File: src/rtl/axis_width_downsizer_if.sv
// rtl/axis_width_downsizer_if.sv - AXI-Stream beat bundle (tdata/tvalid/tready/tlast)
interface axis_width_downsizer_if #(
    parameter int BYTES = 1
);
    logic [BYTES*8-1:0] tdata;
    logic               tvalid;
    logic               tready;
    logic               tlast;

    modport master (output tdata, output tvalid, output tlast, input tready);
    modport slave  (input tdata, input tvalid, input tlast, output tready);
endinterface

File: src/rtl/axis_width_downsizer.sv
// rtl/axis_width_downsizer.sv - splits each wide AXIS beat into RATIO narrow beats
module axis_width_downsizer #(
    parameter int AXIS_I_BYTES = 4,
    parameter int AXIS_O_BYTES = 1,
    parameter bit MSB_FIRST    = 1'b0
) (
    input  logic                   clk,
    input  logic                   sresetn,
    axis_width_downsizer_if.slave  axis_i,
    axis_width_downsizer_if.master axis_o
);
    localparam int RATIO = AXIS_I_BYTES / AXIS_O_BYTES;
    localparam int IDX_W = (RATIO > 1) ? $clog2(RATIO) : 1;
    localparam int W     = AXIS_O_BYTES * 8;
    localparam logic [IDX_W-1:0] LAST_IDX = IDX_W'(RATIO - 1);

    if ((AXIS_I_BYTES % AXIS_O_BYTES) != 0 || RATIO < 1) begin : g_bad_ratio
        $error("AXIS_I_BYTES must be a positive integer multiple of AXIS_O_BYTES");
    end

    logic [AXIS_I_BYTES*8-1:0] held_data;
    logic                      held_last;
    logic                      held_valid;
    logic [IDX_W-1:0]          idx;

    logic                      last_chunk;
    logic                      in_ready;
    logic                      in_fire;
    logic                      out_fire;
    logic [IDX_W-1:0]          sel;
    logic [W-1:0]              chunks [RATIO];

    for (genvar k = 0; k < RATIO; k++) begin : g_chunk
        assign chunks[k] = held_data[k*W +: W];
    end

    // Ready depends only on registered state and downstream ready, never on input valid.
    always_comb begin
        last_chunk = (idx == LAST_IDX);
        in_ready   = !held_valid || (axis_o.tready && last_chunk);
        in_fire    = axis_i.tvalid && in_ready;
        out_fire   = held_valid && axis_o.tready;
    end

    always_ff @(posedge clk) begin
        if (!sresetn) begin
            held_valid <= 1'b0;
            held_last  <= 1'b0;
            idx        <= '0;
        end else if (in_fire) begin
            held_data  <= axis_i.tdata;
            held_last  <= axis_i.tlast;
            held_valid <= 1'b1;
            idx        <= '0;
        end else if (out_fire) begin
            if (last_chunk) begin
                held_valid <= 1'b0;
                idx        <= '0;
            end else begin
                idx <= idx + 1'b1;
            end
        end
    end

    always_comb begin
        sel           = MSB_FIRST ? (LAST_IDX - idx) : idx;
        axis_i.tready = in_ready;
        axis_o.tvalid = held_valid;
        axis_o.tdata  = chunks[sel];
        axis_o.tlast  = held_valid && held_last && last_chunk;
    end
endmodule

File: src/flat_wrapper.sv
// flat-port wrapper written by rule: the top's interface ports become plain ports
module axis_width_downsizer_flat 
#(
    parameter int AXIS_I_BYTES = 4,
    parameter int AXIS_O_BYTES = 1,
    parameter bit MSB_FIRST    = 1'b0
)
  (clk, sresetn, axis_i_tdata, axis_i_tvalid, axis_i_tlast, axis_i_tready, axis_o_tdata, axis_o_tvalid, axis_o_tlast, axis_o_tready);
  axis_width_downsizer_if #(.BYTES(4)) axis_i_i ();
  axis_width_downsizer_if #(.BYTES(1)) axis_o_i ();
  input  logic clk;
  input  logic sresetn;
  input wire logic [$bits(axis_i_i.tdata)-1:0] axis_i_tdata;
  input wire logic [$bits(axis_i_i.tvalid)-1:0] axis_i_tvalid;
  input wire logic [$bits(axis_i_i.tlast)-1:0] axis_i_tlast;
  output wire logic [$bits(axis_i_i.tready)-1:0] axis_i_tready;
  output wire logic [$bits(axis_o_i.tdata)-1:0] axis_o_tdata;
  output wire logic [$bits(axis_o_i.tvalid)-1:0] axis_o_tvalid;
  output wire logic [$bits(axis_o_i.tlast)-1:0] axis_o_tlast;
  input wire logic [$bits(axis_o_i.tready)-1:0] axis_o_tready;
  assign axis_i_i.tdata = axis_i_tdata;
  assign axis_i_i.tvalid = axis_i_tvalid;
  assign axis_i_i.tlast = axis_i_tlast;
  assign axis_i_tready = axis_i_i.tready;
  assign axis_o_tdata = axis_o_i.tdata;
  assign axis_o_tvalid = axis_o_i.tvalid;
  assign axis_o_tlast = axis_o_i.tlast;
  assign axis_o_i.tready = axis_o_tready;
  axis_width_downsizer #(.AXIS_I_BYTES(AXIS_I_BYTES), .AXIS_O_BYTES(AXIS_O_BYTES), .MSB_FIRST(MSB_FIRST)) u_core (.clk(clk), .sresetn(sresetn), .axis_i(axis_i_i), .axis_o(axis_o_i));
endmodule
File: config.mk
export PLATFORM = asap7
export DESIGN_NAME = axis_width_downsizer_flat
export DESIGN_NICKNAME = d
export VERILOG_FILES = /design/src/rtl/axis_width_downsizer_if.sv /design/src/rtl/axis_width_downsizer.sv /design/src/flat_wrapper.sv
export SDC_FILE = /design/constraint.sdc
export NUM_CORES = 1
export LEC_CHECK = 0
export BUFFER_PORTS_ARGS = -buffer_cell BUFx2_ASAP7_75t_R
export CORE_UTILIZATION = 39
export CORNER = BC
export CTS_CLUSTER_SIZE = 24
export DETAILED_ROUTE_END_ITERATION = 10
export MAX_ROUTING_LAYER = M5
export PLACE_DENSITY_LB_ADDON = 0.05
export SLEW_MARGIN = 40
export SYNTH_ARGS = -nofsm -noshare
export SYNTH_HDL_FRONTEND = slang
export SYNTH_SLANG_ARGS = --single-unit
export TNS_END_PERCENT = 30
File: constraint.sdc
# times in ps, capacitances in fF
create_clock -name clk -period 309 [get_ports clk]
set_input_delay 30.9 -clock clk [delete_from_list [all_inputs] [get_ports clk]]
set_output_delay 30.9 -clock clk [all_outputs]
set_load 3 [all_outputs]
==> results summary, run 1 <==
The flow ran to the end, and the final reports show no timing, DRC or antenna violations. The relative slew slack came out at 72.8%. The worst setup skew after layout is 3.15 ps. The number of routed nets with antenna violations is 0. The floorplan die height came out at 10.1 um. For the pin with the worst max-slew slack, the measured transition is 86.9 ps.

The number of buffers created by CTS came out at 5. The combinational fraction of design power is 25.3%. The length of the first detailed-routing pass in iterations is 2. The maximum clock insertion buffer count came out at 2. For this run the aggregate overflow at the end of global routing stands at 0. The delay contributed by the slowest stage of the critical path came out at 69 ps. The mean area per synthesized cell came out at 0.132 sq um.

The synthesized net count is 232. The tree is rooted in a BUFx2_ASAP7_75t_R. The cell leakage power is 16.3 nW.

The unique cell type count in the Yosys netlist is 24. After filler insertion, the fill cell instance count of the layout stands at 357. The total DRC errors in the routed layout is 0. The power density over cell area is 15200 nW/um^2.

The share of cells above drive strength 1 is 35.3%. The switching power total came out at 0.000134 W. Summing over every cut layer, the via total after detailed routing is 1900. The count of max-cap constraint violations came out at 0. The number of setup buffers added after CTS is 0. The TritonCTS sink count came out at 36. The number of buffers and inverters on the critical path is 2. Of all nets on the critical path, the largest fanout is 12.

The total length of routed M4 wires is 40 um. In this run the worst hold path is classified as input port to flip-flop. The clock network fraction of design power came out at 21.2%. Setup repair after global routing left no endpoint under its margin. The routed length on M3 came out at 265 um. Across all setup checks in the final design, the least slack found is 54.8 ps. The wire length the detailed router placed on M2 came out at 218 um. The element type at the critical path end is an output port. The area added between synthesis and finish is 15.5%. The die outline area is 103 sq um. The detailed-route vias per instance is 6.55. Among all stages on the critical path, the largest delay is contributed by DFFHQNx1_ASAP7_75t_R. In this run the biggest area consumer among cell types represents 40.7% of the synthesized area. The largest total area in the synthesized netlist belongs to DFFHQNx1_ASAP7_75t_R. TritonCTS built the clock tree. Entering global routing, the biggest net connects 37 pins.

The internal power contribution is 0.000318 W. The M4 track utilization from global routing is 2.76%. The final-report setup violation count is 0. STA puts the critical path data arrival time at 223 ps. The number of instances in the synthesized netlist is 195. Summing internal, switching and leakage power gives 0.000453 W. The sequential cell area fraction in the yosys report came out at 40.7%.

The category of the most critical setup path is flip-flop to output port. In this run the cell area of the synthesized design comes to 25.8 sq um. The final clock period utilization by the worst path came out at 82.3%. The via count of the first global-routing pass came out at 1917.

After synthesis, the cell types taking the most area are DFFHQNx1_ASAP7_75t_R (41%), AO32x1_ASAP7_75t_R (14%), NOR2x1_ASAP7_75t_R (12%). In the global route stage, overall resource usage came out at 8.89%. Sequential cells account for 53.5% of the total power. After synthesis the netlist holds a flip-flop and latch count of 36. The count of final max-slew check failures is 0.

The first global-routing pass estimated 873 um of wire. The Yosys warning count is 1. The global routing stage identified its most utilized layer as M2. After routing, the total negative slack on setup checks comes to 0 ps. The signal on the critical path passes through INVx1, OA211x2, AO21x1, BUFx2. The total of buffers placed on input and output ports came out at 47. The data required time of the critical path came out at 278 ps. During I/O placement, the number of pins put on the boundary was 48.

The cell area after layout is 29.8 sq um. The kind of cell with the highest combined delay along the critical path is flip-flops. The number of endpoints with negative hold slack in the final report is 0. The area of the core is 63.4 sq um. The M2 track demand over resource in global routing came out at 14.6%. The routed wire length per instance came out at 1.88 um.

The number of nets in the finished design came out at 268. The clock transition at the register clock pins on the worst setup and hold paths after CTS is 24 ps. Before CTS, the worst setup slack after placement is 91.9 ps. The clock period could shrink to 254 ps.

After floorplanning, the core was divided into 29 placement rows. The effective utilization at floorplan came out at 40.7%. The die width is 10.1 um. The global-route M3 utilization is 13.7%. The placed instances occupy a cell area of 29.2 sq um. The H-tree level count is 2. The first routing iteration left 33 violations. The routed wire length came out at 545 um. The final weighted congestion of routability-driven global placement came out at 0.593. The hold buffer count at CTS is 0. The wire-length estimate of the detail-placed layout is 369 um. IR analysis of the VDD net gives a maximum drop of 0.00246 V.

The switching share of power is 29.7%. The number of diodes added for antenna fixing is 0. The worst setup path is launched from a flip-flop.

The fmax came out at 3930 MHz. Clock latency on the worst-skew pair, taken at its later pin, is 38 ps. Post-CTS repair changed the size of 0 cells.
[cell usage after synthesis, drive strengths merged]
library cell and count:
BUF 20, DFFHQN 36, AOI22 1, AND2 1, INV 16, OR2 8, OA21 2, AND3 3
AOI21 1, NAND2 11, AND4 1, NOR2 34, OAI21 7, AO21 10, OA211 10, AO32 31
AO31 1, OR4 2
[layout make-up]
cell class	instances	area (sq um)	share of cell area, %
inverter	16	0.744	2.49
timing repair buffer	49	3.66	12.3
multi-input combinational	123	12.6	42.2
clock buffer	8	0.627	2.10
sequential	36	10.5	35.2
tap	58	1.69	5.67
[state kept, by name, summed over array words and instances (netlist names)]
| register | count |
|---|---|
| u_core.held_data | 32 |
| u_core.idx | 2 |
| u_core.held_last | 1 |
| u_core.axis_o.tvalid | 1 |
[tightest hold or removal path: cells and delay by family]
| family | cells | cell delay [ps] |
|---|---|---|
| compound gates | 1 | 7 |
| simple gates | 1 | 6 |
| buf+inv | 1 | 11 |
[power by group through the flow]
| stage | logic [W] | registers, W | clock network [W] |
|---|---|---|---|
| 2_1_floorplan | 0.0000938 | 0.000246 | 0 |
| 3_3_place_gp | 0.000114 | 0.000249 | 0 |
| 3_5_place_dp | 0.000115 | 0.000249 | 0 |
| 4_1_cts | 0.000115 | 0.000243 | 0.0000980 |
| 5_1_grt | 0.000120 | 0.000244 | 0.000104 |
| 6_report | 0.000114 | 0.000242 | 0.0000961 |
[layer usage]
layer  part of all wire [%]  vias up
M4                      7.3       30
M6                        0        0
M5                      3.7        0
M3                       49       88
M2                       40     1016
M7                        0        -
M1                        -      766
[stage by stage]
stage / hold WS (ps) / instances / util [%]
after floorplan: 33.3 / 195 / -
after global placement: 45.8 / 282 / 46.0
after detailed placement: 46.2 / 282 / 46.0
after CTS: 2.55 / 290 / 47.0
after global routing: 2.03 / 290 / 47.0
final: 2.99 / 290 / 47.0
[cell families after synthesis]
| logic type | Yosys count | synth area share [%] |
|---|---|---|
| simple gates | 60 | 21.0 |
| compound gates | 63 | 27.8 |
| flops | 36 | 40.7 |
| buf+inv | 36 | 10.6 |
[path summary, 6_finish.rpt]
kind	start	to	slack, ps	cells after the start
max	u_core.idx[1]	axis_o_tdata[3]	55	4
min reg2reg	u_core.held_data[5]	u_core.held_data[5]	48	3
max reg2reg	u_core.idx[1]	u_core.held_data[10]	100	4
min	axis_i_tdata[5]	u_core.held_data[5]	3	3
[cells in the final DEF, fill, tap and decap left out, drive strengths merged]
| cell | synthesis | layout |
|---|---|---|
| AND2 | 1 | 1 |
| AND3 | 3 | 3 |
| AND4 | 1 | 1 |
| AO21 | 10 | 10 |
| AO31 | 1 | 1 |
| AO32 | 31 | 31 |
| AOI21 | 1 | 1 |
| AOI22 | 1 | 1 |
| BUF | 20 | 57 |
| DFFHQN | 36 | 36 |
| INV | 16 | 16 |
| NAND2 | 11 | 11 |
| NOR2 | 34 | 34 |
| OA21 | 2 | 2 |
| OA211 | 10 | 10 |
| OAI21 | 7 | 7 |
| OR2 | 8 | 8 |
| OR4 | 2 | 2 |
Power figures use the tool's default switching activity.
==> run 2, diff against run 1 <==
ABC_AREA = 1   (was unset)
clock period = 261 ps   (was 309 ps; I/O delays follow)
==> run 2 against run 1 <==
Against the previous run: critical path type unchanged; first-iteration DRC count is 27% lower; sequential cell count stayed put; routed wire length is 7.9% higher; largest power group unchanged; synthesized cell count is 23% higher; clock-buffer cell count unchanged; clock skew fell by 0.15 ps; worst setup slack worse by 20 ps; clock power rose by 21%; utilization down 0.74 points.
==> results summary, run 2 <==
The flow ran to the end, and the final reports show no timing, DRC or antenna violations. The number of nets in the finished design is 321. Across the run, the number of max-cap violations was 0. The clock transition at the register clock pins on the worst setup and hold paths after CTS is 25 ps. The unique cell type count in the Yosys netlist came out at 24. The total overflow left after global routing is 0. TritonCTS built the clock tree. The fmax is 4420 MHz. The total DRC errors in the routed layout is 0. The share of cells above drive strength 1 is 34.4%. Leaving out fill and tap cells, the most frequent cell in the layout is BUFx2_ASAP7_75t_R.

At the pin with the least slew margin, the transition time is 124 ps. CTS built an H-tree with a depth of 2. The worst register-to-register path has a depth of 6. The number of cell rows came out at 33.

The slack of the worst reg-to-reg path came out at 69 ps. The final route contains 1989 vias. The pin count of the biggest net entering global routing came out at 36.

The worst hold-check path type is input port to flip-flop. The die is 11.3 um tall. The die covers 127 sq um. The final critical path takes up 86.8% of the cycle. The total instance count after detailed placement came out at 343.

The total global-route track usage came out at 7.88%. 48 I/O pins were placed. The routed wire length came out at 588 um. The sequential cell area fraction in the yosys report came out at 31.4%. Ranked by flip-flop count, first place goes to u_core.held_data. Of the post-synthesis cell area, the dominant cell type holds 31.4%. The die width came out at 11.3 um.

The number of diodes added for antenna fixing is 0. For the final routed database, the setup TNS stands at 0 ps. After detailed routing, the M3 layer carries 282 um of wire.

Along the worst hold path, the cell count comes to 3. The clock latency at the later pin of the worst-skew pair came out at 38 ps. The number of hold buffers added after CTS was 0. The wire length the detailed router placed on M2 came out at 251 um. The area of the core is 81.8 sq um.

STA classifies the critical path startpoint as a flip-flop. DFFHQNx1_ASAP7_75t_R takes more of the synthesized area than any other cell. The category of the most critical setup path is flip-flop to output port.

The largest voltage drop on the vdd net came out at 0.00344 V. The count of final max-slew check failures came out at 0. The worst setup skew after layout is 3.00 ps.

Traced cell by cell, the critical path runs through INVx1, AO21x1, AO21x1, NAND2x1, BUFx2. The worst hold margin came out at 2.39 ps. The post-cts repair resize count is 0. Of all nets on the critical path, the largest fanout is 8.

For the worst setup path, the data arrival time is 200 ps. For this design, the sink count on the clock tree is 36. The largest individual stage delay along the critical path comes from the cell DFFHQNx1_ASAP7_75t_R. The element type at the critical path end is an output port. The capture point of the worst reg-to-reg path is u_core.held_data[3]. After synthesis, the most frequently instantiated cells are INVx1_ASAP7_75t_R (38), DFFHQNx1_ASAP7_75t_R (36), OAI21x1_ASAP7_75t_R (34). The largest single stage delay on the critical path is 62 ps. The data required time of the critical path is 235 ps. For this run, the number of Yosys warnings is 1. The mean area per synthesized cell is 0.139 sq um.

The global-route wire length before repair is 961 um. The clock passes through at most 2 buffers. The effective utilization at floorplan is 40.8%. The power density over cell area came out at 15600 nW/um^2.

Setup repair after global routing left no endpoint under its margin. Compared with the post-synthesis result, the final layout area differs by 13.4%. Counting stages on the worst path, the most repeated cell is AO21x1_ASAP7_75t_R. The number of routed nets with antenna violations came out at 0. Using the TritonRoute via totals, the vias-per-cell ratio works out to 5.67.

The netlist area before placement came out at 33.4 sq um. The launch point of the worst hold path is axis_i_tlast. Dividing the detail-routed wire length by the instance count gives 1.68 um. The length of the first detailed-routing pass in iterations came out at 2.

The via count of the first global-routing pass is 2021. After synthesis the netlist holds a flip-flop and latch count of 36. The final weighted congestion of routability-driven global placement is 0.595. After synthesis, the cell types taking the most area are DFFHQNx1_ASAP7_75t_R (31%), NAND3x1_ASAP7_75t_R (15%), NAND2x2_ASAP7_75t_R (12%). The number of endpoints with negative hold slack in the final report is 0. Clock tree synthesis inserted a total of 5 buffers. The endpoint of the worst hold-timing path is u_core.held_last. For this run, the leading register cell type out of synthesis is DFFHQNx1_ASAP7_75t_R. The leading cell type by number of instances after synthesis is INVx1_ASAP7_75t_R.

The total power of the final layout came out at 0.000592 W. The relative slew slack came out at 61.2%. In this run the critical register-to-register path is launched from u_core.idx[1]. The final-report setup violation count came out at 0.

The routed design uses 27 um of M4 wire. The register with the most flip-flops in the layout has 32 of them. Post-CTS timing repair inserted 0 buffers for setup. Clock tree synthesis selected as its root buffer the cell BUFx2_ASAP7_75t_R.

The total of buffers placed on input and output ports is 47. The post-detailed-placement half-perimeter wirelength is 429 um. The largest registers in the layout are u_core.held_data: 32 flops, u_core.idx: 2 flops. For the finished layout, the period the worst path requires is 226 ps. The iteration-0 DRC count of the detailed router came out at 24.

The proportion of register bits with asynchronous set or reset after synthesis came out at 0%. The cell leakage power is 22.0 nW. The synthesized net count is 277.

The number of standard cells in the layout, taps in and fillers out came out at 351. The number of instances in the synthesized netlist came out at 240. The top cell types in the final layout, fill and taps aside, are BUFx2_ASAP7_75t_R (54), INVx1_ASAP7_75t_R (38), DFFHQNx1_ASAP7_75t_R (36).
## run 2: kinds of logic (layout without fill, tap and decap cells)
| group | after synthesis | after routing | synth area share (%) |
|---|---|---|---|
| xor+xnor | 1 | 1 | 0.480 |
| buf+inv | 57 | 102 | 12.3 |
| flops | 36 | 36 | 31.4 |
| simple gates | 83 | 83 | 34.5 |
| compound gates | 63 | 63 | 21.2 |
## run 2: how the worst max path moves through the flow
stage | from | to
final | u_core.idx[1] | axis_o_tdata[2]
after CTS | u_core.idx[1] | axis_o_tdata[2]
after global placement | u_core.idx[1] | u_core.held_data[4]
after global routing | u_core.idx[1] | axis_o_tdata[4]
after detailed placement | u_core.idx[1] | u_core.held_data[4]
after floorplan | u_core.idx[0] | axis_o_tdata[0]
## run 2: cell type report
class	count	area (sq um)
Clock buffer	8	0.627
Timing Repair Buffer	54	4.21
Inverter	40	1.81
Sequential cell	36	10.5
Multi-Input combinational cell	147	18.8
Tap cell	66	1.92
Fill cell	469	43.9
## run 2: where the power goes
| part | switching, W | internal [W] |
|---|---|---|
| Clock | 0.0000709 | 0.0000448 |
| Sequential | 0.0000149 | 0.000256 |
| Combinational | 0.000123 | 0.0000814 |
| Total | 0.000209 | 0.000382 |
## run 2: critical path, delay by kind of cell (launching register included)
family | cells | cell delay [ps]
AO/OA/AOI/OAI | 2 | 42
buffers and inverters | 2 | 48
flip-flops | 1 | 62
AND/OR/NAND/NOR | 1 | 8
## run 2: through the flow
| step | setup slack (ps) | util, % | area (sq um) |
|---|---|---|---|
| detailed placement | 71.5 | 45.5 | 37.2 |
| global placement | 73.3 | 45.5 | 37.2 |
| floorplan | 104 | - | 33.4 |
| CTS | 32.3 | 46.3 | 37.8 |
| finish | 34.5 | 46.3 | 37.8 |
| global route | 26.1 | 46.3 | 37.8 |
## run 2: metal layers
layer  part of all wire, %  GRT usage [%]  vias up
M6                       0              -        0
M7                       0              -        -
M3                      48           12.0       70
M4                     4.6           1.81       28
M2                      43           13.5     1034
M1                       -              -      857
M5                     4.4           2.21        0
